## src/rtl/countdown_pkg.sv

```systemverilog
// Shared types and digit limits for the MM:SS countdown timer.
package countdown_pkg;

   typedef enum logic [1:0] {
      IDLE  = 2'd0,
      RUN   = 2'd1,
      PAUSE = 2'd2,
      DONE  = 2'd3
   } cd_state_t;

   // Largest value a BCD units digit may hold.
   localparam int UNITS_MAX = 9;
   // Largest value a tens digit may hold (minutes and seconds).
   localparam int TENS_MAX  = 5;

endpackage

```

## src/rtl/down_digit.sv

```systemverilog
// One decimal digit of the countdown: clamped load, decrement with wrap to MAX,
// and a borrow strobe that feeds the next more significant digit.
module down_digit #(
   parameter int W   = 4,
   parameter int MAX = 9
) (
   input  logic         clk,
   input  logic         reset,
   input  logic         load,
   input  logic [W-1:0] load_val,
   input  logic         dec,
   output logic [W-1:0] q,
   output logic         borrow_out
);

   localparam logic [W-1:0] MAX_V = W'(MAX);

   // Digit register: a load (clamped to MAX) wins over a decrement; 0 wraps to MAX.
   always_ff @(posedge clk or negedge reset) begin
      if (!reset) begin
         q <= '0;
      end else if (load) begin
         q <= (load_val > MAX_V) ? MAX_V : load_val;
      end else if (dec) begin
         q <= (q == '0) ? MAX_V : (q - W'(1));
      end else begin
         q <= q;
      end
   end

   assign borrow_out = dec && (q == '0);

endmodule

```

## src/rtl/countdown_timer.sv

```systemverilog
// Loadable MM:SS countdown timer with pause/resume, expiry flag and optional
// auto-reload of the last loaded preset.
module countdown_timer
   import countdown_pkg::*;
#(
   parameter bit AUTO_RELOAD = 1'b0
) (
   input  logic       clk,
   input  logic       reset,
   input  logic       tick,
   input  logic       load,
   input  logic [2:0] load_min_tens,
   input  logic [3:0] load_min_units,
   input  logic [2:0] load_sec_tens,
   input  logic [3:0] load_sec_units,
   input  logic       start,
   input  logic       pause,
   output logic [2:0] min_tens,
   output logic [3:0] min_units,
   output logic [2:0] sec_tens,
   output logic [3:0] sec_units,
   output logic       running,
   output logic       expired,
   output logic       done_pulse
);

   cd_state_t  state_r, nxt_state_s;
   logic       running_r, expired_r, done_pulse_r;
   logic [2:0] pre_mt_r, pre_st_r;
   logic [3:0] pre_mu_r, pre_su_r;

   logic       dig_load_s, use_user_s, dec_s, pulse_s;
   logic       su_borrow_s, st_borrow_s, mu_borrow_s, mt_borrow_s;
   logic       count_zero_s, count_one_s, preset_zero_s;
   logic [2:0] ld_mt_s, ld_st_s;
   logic [3:0] ld_mu_s, ld_su_s;

   assign count_zero_s  = (min_tens == 3'd0) && (min_units == 4'd0) &&
                          (sec_tens == 3'd0) && (sec_units == 4'd0);
   assign count_one_s   = (min_tens == 3'd0) && (min_units == 4'd0) &&
                          (sec_tens == 3'd0) && (sec_units == 4'd1);
   assign preset_zero_s = (pre_mt_r == 3'd0) && (pre_mu_r == 4'd0) &&
                          (pre_st_r == 3'd0) && (pre_su_r == 4'd0);

   // Digits take the user inputs on an accepted load, otherwise the stored preset.
   assign ld_mt_s = use_user_s ? load_min_tens  : pre_mt_r;
   assign ld_mu_s = use_user_s ? load_min_units : pre_mu_r;
   assign ld_st_s = use_user_s ? load_sec_tens  : pre_st_r;
   assign ld_su_s = use_user_s ? load_sec_units : pre_su_r;

   // Next-state and datapath control; priority load > pause > start > tick.
   always_comb begin
      nxt_state_s = state_r;
      dig_load_s  = 1'b0;
      use_user_s  = 1'b0;
      dec_s       = 1'b0;
      pulse_s     = 1'b0;
      case (state_r)
         IDLE, PAUSE: begin
            if (load) begin
               dig_load_s  = 1'b1;
               use_user_s  = 1'b1;
               nxt_state_s = IDLE;
            end else if (pause) begin
               nxt_state_s = state_r;
            end else if (start) begin
               if ((state_r == IDLE) && count_zero_s) begin
                  nxt_state_s = DONE;
                  pulse_s     = 1'b1;
               end else begin
                  nxt_state_s = RUN;
               end
            end else begin
               nxt_state_s = state_r;
            end
         end
         RUN: begin
            if (pause) begin
               nxt_state_s = PAUSE;
            end else if (tick) begin
               if (count_zero_s) begin
                  // Only reachable with auto-reload: 00:00 was shown for one tick.
                  if (preset_zero_s) begin
                     nxt_state_s = DONE;
                  end else begin
                     dig_load_s  = 1'b1;
                     nxt_state_s = RUN;
                  end
               end else begin
                  dec_s = 1'b1;
                  if (count_one_s) begin
                     pulse_s = 1'b1;
                     if (AUTO_RELOAD) begin
                        nxt_state_s = RUN;
                     end else begin
                        nxt_state_s = DONE;
                     end
                  end else begin
                     nxt_state_s = RUN;
                  end
               end
            end else begin
               nxt_state_s = RUN;
            end
         end
         DONE: begin
            if (load) begin
               dig_load_s  = 1'b1;
               use_user_s  = 1'b1;
               nxt_state_s = IDLE;
            end else begin
               nxt_state_s = DONE;
            end
         end
         default: begin
            nxt_state_s = IDLE;
         end
      endcase
   end

   // State, registered status outputs and the preset captured on a user load.
   always_ff @(posedge clk or negedge reset) begin
      if (!reset) begin
         state_r      <= IDLE;
         running_r    <= 1'b0;
         expired_r    <= 1'b0;
         done_pulse_r <= 1'b0;
         pre_mt_r     <= 3'd0;
         pre_mu_r     <= 4'd0;
         pre_st_r     <= 3'd0;
         pre_su_r     <= 4'd0;
      end else begin
         if (mt_borrow_s) begin
            // A borrow out of the top digit means the count underflowed; stop there.
            state_r   <= DONE;
            running_r <= 1'b0;
            expired_r <= 1'b1;
         end else begin
            state_r   <= nxt_state_s;
            running_r <= (nxt_state_s == RUN);
            expired_r <= (nxt_state_s == DONE);
         end
         done_pulse_r <= pulse_s;
         if (dig_load_s && use_user_s) begin
            pre_mt_r <= load_min_tens;
            pre_mu_r <= load_min_units;
            pre_st_r <= load_sec_tens;
            pre_su_r <= load_sec_units;
         end else begin
            pre_mt_r <= pre_mt_r;
            pre_mu_r <= pre_mu_r;
            pre_st_r <= pre_st_r;
            pre_su_r <= pre_su_r;
         end
      end
   end

   assign running    = running_r;
   assign expired    = expired_r;
   assign done_pulse = done_pulse_r;

   down_digit #(.W(4), .MAX(UNITS_MAX)) u_sec_units (
      .clk(clk), .reset(reset), .load(dig_load_s), .load_val(ld_su_s),
      .dec(dec_s), .q(sec_units), .borrow_out(su_borrow_s)
   );

   down_digit #(.W(3), .MAX(TENS_MAX)) u_sec_tens (
      .clk(clk), .reset(reset), .load(dig_load_s), .load_val(ld_st_s),
      .dec(su_borrow_s), .q(sec_tens), .borrow_out(st_borrow_s)
   );

   down_digit #(.W(4), .MAX(UNITS_MAX)) u_min_units (
      .clk(clk), .reset(reset), .load(dig_load_s), .load_val(ld_mu_s),
      .dec(st_borrow_s), .q(min_units), .borrow_out(mu_borrow_s)
   );

   down_digit #(.W(3), .MAX(TENS_MAX)) u_min_tens (
      .clk(clk), .reset(reset), .load(dig_load_s), .load_val(ld_mt_s),
      .dec(mu_borrow_s), .q(min_tens), .borrow_out(mt_borrow_s)
   );

endmodule

```

## config.mk

```make
export PLATFORM = ihp-sg13g2
export DESIGN_NAME = countdown_timer
export DESIGN_NICKNAME = d
export VERILOG_FILES = /design/src/rtl/countdown_pkg.sv /design/src/rtl/down_digit.sv /design/src/rtl/countdown_timer.sv
export SDC_FILE = /design/constraint.sdc
export NUM_CORES = 1
export LEC_CHECK = 0
export BUFFER_PORTS_ARGS = -buffer_cell sg13g2_buf_1
export CAP_MARGIN = 20
export CELL_PAD_IN_SITES_DETAIL_PLACEMENT = 0
export CELL_PAD_IN_SITES_GLOBAL_PLACEMENT = 1
export CORE_ASPECT_RATIO = 1.4
export CORE_MARGIN = 20
export CORE_UTILIZATION = 45
export CTS_BUF_LIST = sg13g2_buf_8
export DETAILED_ROUTE_END_ITERATION = 16
export HOLD_SLACK_MARGIN = 0.05
export PLACE_DENSITY_LB_ADDON = 0.05
export RECOVER_POWER = 50
export SLEW_MARGIN = 0
export SYNTH_ARGS = -nofsm -noshare
export SYNTH_HDL_FRONTEND = slang
export SYNTH_HIERARCHICAL = 1
export SYNTH_SLANG_ARGS = --single-unit
```

## constraint.sdc

```tcl
create_clock -name clk -period 6.2 [get_ports clk]
set_input_delay 0.31 -clock clk [delete_from_list [all_inputs] [get_ports clk]]
set_output_delay 0.31 -clock clk [all_outputs]
set_load 0.03 [all_outputs]
```

==> qor.csv, run 1 <==
metric,value,unit
post-synthesis simple-gate area fraction,0.252,
TritonCTS Sinks,33,
post-synthesis mux area share,0.100,
startpoint types,flip-flop,
via count of the routed design,1460,
post-synth net total,184,
Max Cap Violations,0,
utilization after layout,0.555,
Compound-Gate Fraction of Synth Area,0.0992,
grt ovf,0,
Max VDD drop,0.00129,V
n_taps,0,
clk_skew,0.00220,ns
post-synth top area share,0.527,
core area,6580,sq um
Clock Latency Late Sink,0.17,ns
post-synthesis cell count,164,
initial DRC count,98,
post-CTS sizing,0,
final net count,241,
setup violators final,0,
crit path time final,2.53,ns
Static Leak,198,nW
synth unique cells,27,
max-slew violations,0,
Fmax,0.395,GHz
Mapped Area,3070,sq um
"Hold-fix buffers, CTS",0,
Post-CTS Setup Bufs,0,
Via density,6.46,
post-synthesis sequential area ratio,0.527,
die height,138,um
Synth-to-Final Area Change,19.0,%
"Top FF cell, synth",dfrbpq_1,
syn avg cell area,18.7,sq um
Num CTS Buffers,9,
DR DRC count,0,
unrepaired setup endpoints after global routing,false,
H-tree levels,3,
GR Util All Layers,0.0625,
vias in the first global route,1517,
Yosys reg bits,33,
run status,"finished, final reports clean",
hpwl dp,5.04,mm
most area-hungry cell type in the Yosys netlist,dfrbpq_1,
Top Ports,37,
Ys Warns,7,
Critical Path Sink Type,flip-flop,
largest family of logic cells by synthesized area,simple AND/OR/NAND/NOR gates,
Routed Antenna Nets,0,
WL per Instance,28.7,um
Final Wtd Congestion,0.498,
"Req. time, crit path",6.25,ns
"commonest non-fill, non-tap cell in the layout",buf_1,
antenna violations before repair,0,
first-pass GRT wire length,10.2,mm
Die Wd,110,um
pins over their fanout limit,0,
pin count of the biggest net entering global routing,9,
fraction of final layout cells sized beyond drive strength 1,0.0664,
fin crit share,0.409,
port bufs,36,
die area,15100,sq um
min-delay worst type,reg2reg,
final setup TNS,0,ns
Area contributors post-synth,"dfrbpq_1, mux2_1, or4_1",
Starting Density,0.467,
fin worst setup slack,3.67,ns
critical path type,reg2reg,
XOR/XNOR Fraction of Synth Area,0.00946,
Rel. slew slack,0.898,
Pwr per Cell Area,175,nW/um^2
Max Root-Sink Buffers,2,
dpl ws,3.64,ns
Antenna diodes,0,
FILL cells,383,
Fin. Hold Viols,0,
most frequent cells in the layout,"buf_1, dfrbpq_1, mux2_1, inv_1",
num rows,25,
CTS tree,done,
WL final,6.48,mm
root buf cell,buf_8,
CP arrival,2.59,ns
CP Max Fanout,7,
TritonRoute pass-1 iters,4,
Worst-Margin Slew,0.257,ns
"CTS clk-pin slew, worst paths",0.03,ns
cell families (layout without fill, tap and decap cells):
group                  count (synthesis)  in the layout
multiplexers                          17             17
buffers and inverters                  6             68
AND/OR/NAND/NOR                       75             75
flip-flops                            33             33
AO/OA/AOI/OAI                         31             31
XOR/XNOR                               2              2
report_power, final:
group	switching (mW)	total, mW	internal (mW)
combinational	0.0634	0.109	0.0461
clock	0.0629	0.173	0.110
sequential	0.0263	0.359	0.332
critical path: stages, from the launching register on:
cell and delay [ns]:
dfrbpq_1 0.21, nand2b_1 0.15, nor3_1 0.21, nor2b_1 0.20, nand2b_2 0.13, nor3_1 0.24
nor2b_2 0.20, and2_1 0.13, nand2b_2 0.11, nor3_1 0.24, nor2b_2 0.20, and2_1 0.12
a221oi_1 0.05, o21ai_1 0.10, and2_1 0.12
final cells by class:
type                       instances  area [sq um]  share of cell area
clock buffer                       9           212              0.0581
clock inverter                     7          38.1              0.0104
inverter                           5          27.2             0.00745
multi-input combinational        125          1420               0.388
sequential                        33          1620               0.443
timing repair buffer              47           341              0.0934
path summary, 6_finish.rpt:
path | start | endpoint | slack (ns) | depth (start not counted)
min in group asynchronous | reset | u_min_units/q[1] | 0.38 | 1
worst min register to register | pre_st_r[0] | pre_st_r[0] | 0.34 | 1
worst min-delay path | pre_st_r[0] | pre_st_r[0] | 0.34 | 1
worst max register to register | state_r[0] | expired | 3.67 | 14
worst max-delay path | state_r[0] | expired | 3.67 | 14
max in group asynchronous | reset | running | 5.29 | 3
sequential cells by signal, summed over array words and instances, names as in the netlist, 2 cells and up:
register / count
pre_mt_r: 3
pre_mu_r: 4
pre_st_r: 3
pre_su_r: 4
state_r: 2
u_min_tens/q: 3
u_min_units/q: 4
u_sec_tens/q: 3
u_sec_units/q: 4
cell usage after synthesis, types with 4 or more instances:
cell type  number
nand2b_1        9
a22oi_1         6
or4_1           7
dfrbpq_1       33
nand3_1         6
mux2_1         17
nand2_1         4
o21ai_1        11
inv_1           5
nand3b_1        4
and2_1          4
nor2b_1         8
nor4_1          4
nor2_1         10
a21oi_1        11
nor3_1          5
stage by stage:
stage / cell area [sq um] / hold WS (ns) / instances / total power, mW
floorplan: 3070 / 0.311 / 164 / 0.430
global placement: 3400 / 0.332 / 210 / 0.469
detailed placement: 3400 / 0.334 / 210 / 0.471
CTS: 3650 / 0.343 / 226 / 0.645
global route: 3650 / 0.358 / 226 / 0.666
finish: 3650 / 0.337 / 226 / 0.641
routing by layer:
layer	track usage	up-vias	routed length [um]
Metal1	-	743	-
Metal2	0.176	691	3770
Metal3	0.0843	26	2470
Metal4	0.00188	0	240
Metal5	0	-	0
(Power assumes the default switching activity.)
==> run 2: changes to the inputs <==
- ABC_AREA: not set -> 1
- CORE_UTILIZATION: 45 -> 40
- clock period: 6.2 -> 2.3 ns (I/O delays scaled with it)
==> run 2 against run 1 <==
  * Register-to-register slack worse by 3.1 ns
  * Combinational power rose to 4.3 times the previous value
  * Cell area is 10% higher
  * Worst setup slack worse by 3.1 ns
  * Synthesized cell count rose by 49%
  * Sequential share of layout area is 4.1 points lower
  * Critical path depth up 3
  * Clock power rose to 2.7 times the previous value
  * Final cell count rose by 35%
  * Utilization is 6.9 points lower
  * Sequential cell count is the same
  * Critical endpoint unchanged
==> qor.csv, run 2 <==
metric,value,unit
run status,"finished, final reports clean",
clk_skew,0.00288,ns
most frequent cell on the critical path,nor2_1,
fin crit share,0.769,
"Hold-fix buffers, CTS",0,
most area-hungry cell type in the Yosys netlist,dfrbpq_1,
setup violators final,0,
syn avg cell area,14.2,sq um
final instance area,4030,sq um
vias in the first global route,1786,
"Req. time, crit path",2.34,ns
Routed Antenna Nets,0,
post-synthesis sequential area ratio,0.466,
Sequential Area,1620,sq um
crit-path cells,inv_1 -> nor2_2 -> inv_1 -> nor2_1 -> nand2_1 -> nor2_1 -> inv_1 -> nor2_1 -> inv_1 -> nor2_1 -> inv_1 -> nor2_1 -> inv_1 -> nor2_1 -> nand2b_1 -> nor2_1 -> a21oi_1,
H-tree levels,3,
GRT Metal2 Usage,0.140,
port bufs,36,
die height,150,um
critical path type,reg2reg,
Via density,5.27,
n_taps,0,
R2R Setup Slk,0.53,ns
dpl ws,0.525,ns
pins over their fanout limit,0,
core area,8280,sq um
WP buf/inv,6,
"commonest non-fill, non-tap cell in the layout",buf_1,
Clock Latency Late Sink,0.17,ns
Rel. slew slack,0.908,
initial DRC count,53,
Antenna diodes,0,
WL per Instance,20.7,um
post-synthesis cell count,245,
FILL cells,528,
Static Leak,278,nW
Critical Path Sink Type,flip-flop,
hold path depth,3,
multi-input gate area in the final layout,1600,sq um
Yosys reg bits,33,
CP Max Fanout,3,
Reg-to-Reg Start,state_r[0],
grt ovf,0,
num rows,28,
Max Root-Sink Buffers,2,
most numerous cell in the Yosys netlist,nor2_1,
worst hold slack,0.143,ns
Max VDD drop,0.00332,V
GR Util All Layers,0.0535,
TritonCTS Sinks,33,
Top Ports,37,
post-synth top area share,0.466,
root buf cell,buf_8,
Fin. Hold Viols,0,
CP max stage delay,0.19,ns
Num CTS Buffers,9,
Starting Density,0.419,
via count of the routed design,1602,
FF-to-FF path depth,17,
pin count of the biggest net entering global routing,9,
Area contributors post-synth,"dfrbpq_1, nor2_1, nand2_1",
unrepaired setup endpoints after global routing,false,
Fmax,0.565,GHz
largest delay contributor family on the critical path,simple AND/OR/NAND/NOR gates,
Worst Hold Launch,load_min_units[0],
TritonRoute pass-1 iters,4,
Worst-Margin Slew,0.232,ns
hpwl dp,5.14,mm
Post-CTS Setup Bufs,0,
Metal4 GRT Util,0,
final net count,319,
most frequent cells in the layout,"buf_1, inv_1, nor2_1, dfrbpq_1, nand2_1",
Pwr per Cell Area,491,nW/um^2
Mapped Area,3470,sq um
antenna violations before repair,0,
min-delay worst type,in2reg,
Synth top cells by count,"nor2_1, dfrbpq_1, inv_1, nand2_1, a21oi_1",
GR Layer Usage Metal3,0.0815,
fraction of final layout cells sized beyond drive strength 1,0.155,
DR DRC count,0,
die area,17800,sq um
"Top FF cell, synth",dfrbpq_1,
Min-Delay Endpoint,pre_mu_r[0],
grt peak-use layer,Metal2,
first-pass GRT wire length,10.4,mm
crit path launch,state_r[0],
fin worst setup slack,0.531,ns
max-slew violations,0,
end of the worst register-to-register path,expired,
final setup TNS,0,ns
Max Cap Violations,0,
Synth-to-Final Area Change,16.1,%
crit path time final,1.77,ns
CP arrival,1.81,ns
WL final,6.28,mm
Die Wd,119,um
Post-DP Area,3780,sq um
startpoint types,flip-flop,
Final Wtd Congestion,0.492,
CTS tree,done,
post-CTS sizing,0,
utilization after layout,0.486,
post-synth net total,265,
CP max-delay cell,dfrbpq_1,
"CTS clk-pin slew, worst paths",0.03,ns
synth unique cells,22,
Ys Warns,7,
[run 2: cell count changes after synthesis, moves of 12 or more]
cell     change
nand3_1     +12
nor2_2      +19
nand2_1     +25
nor2_1      +27
inv_1       +27
[run 2: area by class of cell]
cell class                      count  area share
Clock buffer                        9      0.0527
Clock inverter                      7     0.00946
Inverter                           39      0.0577
Multi-Input combinational cell    171       0.398
Sequential cell                    33       0.401
Timing Repair Buffer               45      0.0811
[run 2: cell families after synthesis]
family,Yosys count,synth area share
simple gates,123,0.309
buf+inv,41,0.0722
compound gates,36,0.0962
flops,33,0.466
xor+xnor,6,0.0251
mux,6,0.0314
[run 2: worst min-delay path: stages]
cell     delay, ns
buf_1         0.06
nor2_1        0.06
a21oi_1       0.04
[run 2: stage by stage]
stage	power (mW)	std cells
floorplan	1.38	245
global placement	1.53	288
detailed placement	1.53	288
CTS	2.00	304
global route	2.09	304
finish	1.98	304
[run 2: routing by layer]
layer	part of all wire	routed length, um
Metal3	0.43	2730
Metal2	0.56	3510
Metal5	0	0
Metal4	0.0068	43
[run 2: power by group]
part           switching (mW)  internal, mW
clock network           0.171         0.296
logic                   0.297         0.171
registers              0.0900         0.952
total                   0.557          1.42
[run 2: how the worst max path moves through the flow]
stage	end	slack (ns)	depth (start not counted)
2_1_floorplan	u_min_units/q[2]	0.52	10
3_3_place_gp	expired	0.60	17
3_5_place_dp	expired	0.52	17
4_1_cts	expired	0.51	17
5_1_grt	expired	0.32	17
6_report	expired	0.53	17
==> run 3: changes to the inputs <==
- ABC_AREA: 1 -> 0
- CORE_UTILIZATION: 40 -> 45
- clock period: 2.3 -> 1.7 ns (I/O delays scaled with it)
==> run 3 against run 2 <==
  * Wire length increased by 5.7%
  * Sequential cell count did not move
  * Clock-buffer cell count unchanged
  * Global-route usage is 1.1 points higher
  * Clock skew decreased by 0.00056 ns
==> qor.csv, run 3 (same netlist as run 1, synthesis figures left out) <==
metric,value,unit
startpoint types,flip-flop,
most frequent cells in the layout,"buf_1, dfrbpq_1, mux2_1, inv_1",
Top Ports,37,
fin cells,253,
Synth-to-Final Area Change,26.9,%
GR Util All Layers,0.0640,
Internal Power,1.81,mW
final net count,268,
Sequential Area,1630,sq um
DR DRC count,0,
die area,15100,sq um
CTS tree,done,
Max Cap Violations,0,
Num CTS Buffers,9,
first-pass GRT wire length,10.5,mm
hpwl dp,5.27,mm
Inst Count DP,229,
CP max stage delay,0.18,ns
Fmax,0.601,GHz
Clock Latency Late Sink,0.17,ns
sequential power share,0.551,
WL final,6.64,mm
via count of the routed design,1584,
Worst-Margin Slew,0.303,ns
CP Max Fanout,3,
"commonest non-fill, non-tap cell in the layout",buf_1,
FILL cells,368,
antenna violations before repair,0,
crit path time final,1.66,ns
Routed Antenna Nets,0,
Max VDD drop,0.00383,V
initial DRC count,101,
min-delay worst type,in2reg,
Max Root-Sink Buffers,2,
"CTS clk-pin slew, worst paths",0.02,ns
Pwr per Cell Area,609,nW/um^2
Final Wtd Congestion,0.483,
Rel. slew slack,0.879,
unrepaired setup endpoints after global routing,true,
fraction of final layout cells sized beyond drive strength 1,0.123,
n_taps,0,
core area,6580,sq um
H-tree levels,3,
fin crit share,0.979,
run status,"finished, final reports clean",
Starting Density,0.467,
"Req. time, crit path",1.75,ns
Comb power frac,0.184,
clk_skew,0.00232,ns
crit-path cells,nand2b_1 -> nor3_2 -> nor2b_2 -> nand2b_2 -> nor3_2 -> nor2b_2 -> and2_2 -> nand2b_2 -> nor3_2 -> nor2b_2 -> and2_1 -> a221oi_1 -> o21ai_1 -> and2_1,
max-slew violations,0,
pin count of the biggest net entering global routing,9,
Critical Path Sink Type,flip-flop,
pins over their fanout limit,0,
vias in the first global route,1602,
largest delay contributor family on the critical path,simple AND/OR/NAND/NOR gates,
critical path type,reg2reg,
port bufs,36,
TritonCTS Sinks,33,
TritonRoute pass-1 iters,4,
Clock Power Share,0.265,
die height,138,um
grt ovf,0,
root buf cell,buf_8,
num rows,25,
Switch Pwr,0.563,mW
Antenna diodes,0,
CP max-delay cell,dfrbpq_2,
setup violators final,0,
CP arrival,1.72,ns
Static Leak,186,nW
Fin. Hold Viols,0,
WL per Instance,26.2,um
WP buf/inv,0,
Via density,6.26,
sw frac,0.238,
dpl ws,-0.0177,ns
Tot Pwr,2.37,mW
worst hold slack,0.127,ns
Die Wd,110,um
fin worst setup slack,0.0352,ns
multi-input gate area in the final layout,1440,sq um
run 3: power groups by stage:
stage / clock network [mW] / registers, mW / logic (mW)
global placement: 0 / 1.31 / 0.430
CTS: 0.639 / 1.31 / 0.440
finish: 0.628 / 1.31 / 0.437
global route: 0.673 / 1.32 / 0.477
floorplan: 0 / 1.37 / 0.210
detailed placement: 0 / 1.32 / 0.432
run 3: metal layers:
layer / routed length [um] / vias to the layer above / share of wire / track usage
Metal2: 3550 / 740 / 0.53 / 0.167
Metal3: 2860 / 42 / 0.43 / 0.0980
Metal5: 0 / - / 0 / 0
Metal1: - / 802 / - / -
Metal4: 225 / 0 / 0.034 / 0
run 3: stage by stage:
step                       util  setup TNS (ns)  instance area (sq um)
after detailed placement  0.545         -0.0177                   3590
after global placement    0.545               0                   3590
after CTS                 0.587               0                   3860
after floorplan               -          -0.254                   3120
final                     0.592               0                   3900
after global routing      0.592          -0.267                   3900
run 3: layout make-up:
| type | count | area share |
|---|---|---|
| Timing Repair Buffer | 74 | 0.138 |
| Sequential cell | 33 | 0.420 |
| Clock inverter | 7 | 0.00978 |
| Inverter | 5 | 0.00699 |
| Clock buffer | 9 | 0.0545 |
| Multi-Input combinational cell | 125 | 0.371 |
run 3: repair_timing:
item,in CTS,in global routing
resized for setup,2,1
gates cloned,0,0
setup endpoints to repair,1,8
pin swaps,1,3
setup buffers,3,5
hold buffers,0,0
run 3: worst paths after layout:
check | slack [ns] | cells after the start | endpoint | startpoint
max in group asynchronous | 0.95 | 3 | running | reset
setup / recovery | 0.04 | 14 | expired | state_r[1]
hold reg to reg | 0.34 | 1 | pre_su_r[0] | pre_su_r[0]
min in group asynchronous | 0.24 | 1 | u_sec_tens/q[2] | reset
setup reg to reg | 0.04 | 14 | expired | state_r[1]
hold / removal | 0.13 | 2 | pre_su_r[0] | load_sec_units[0]
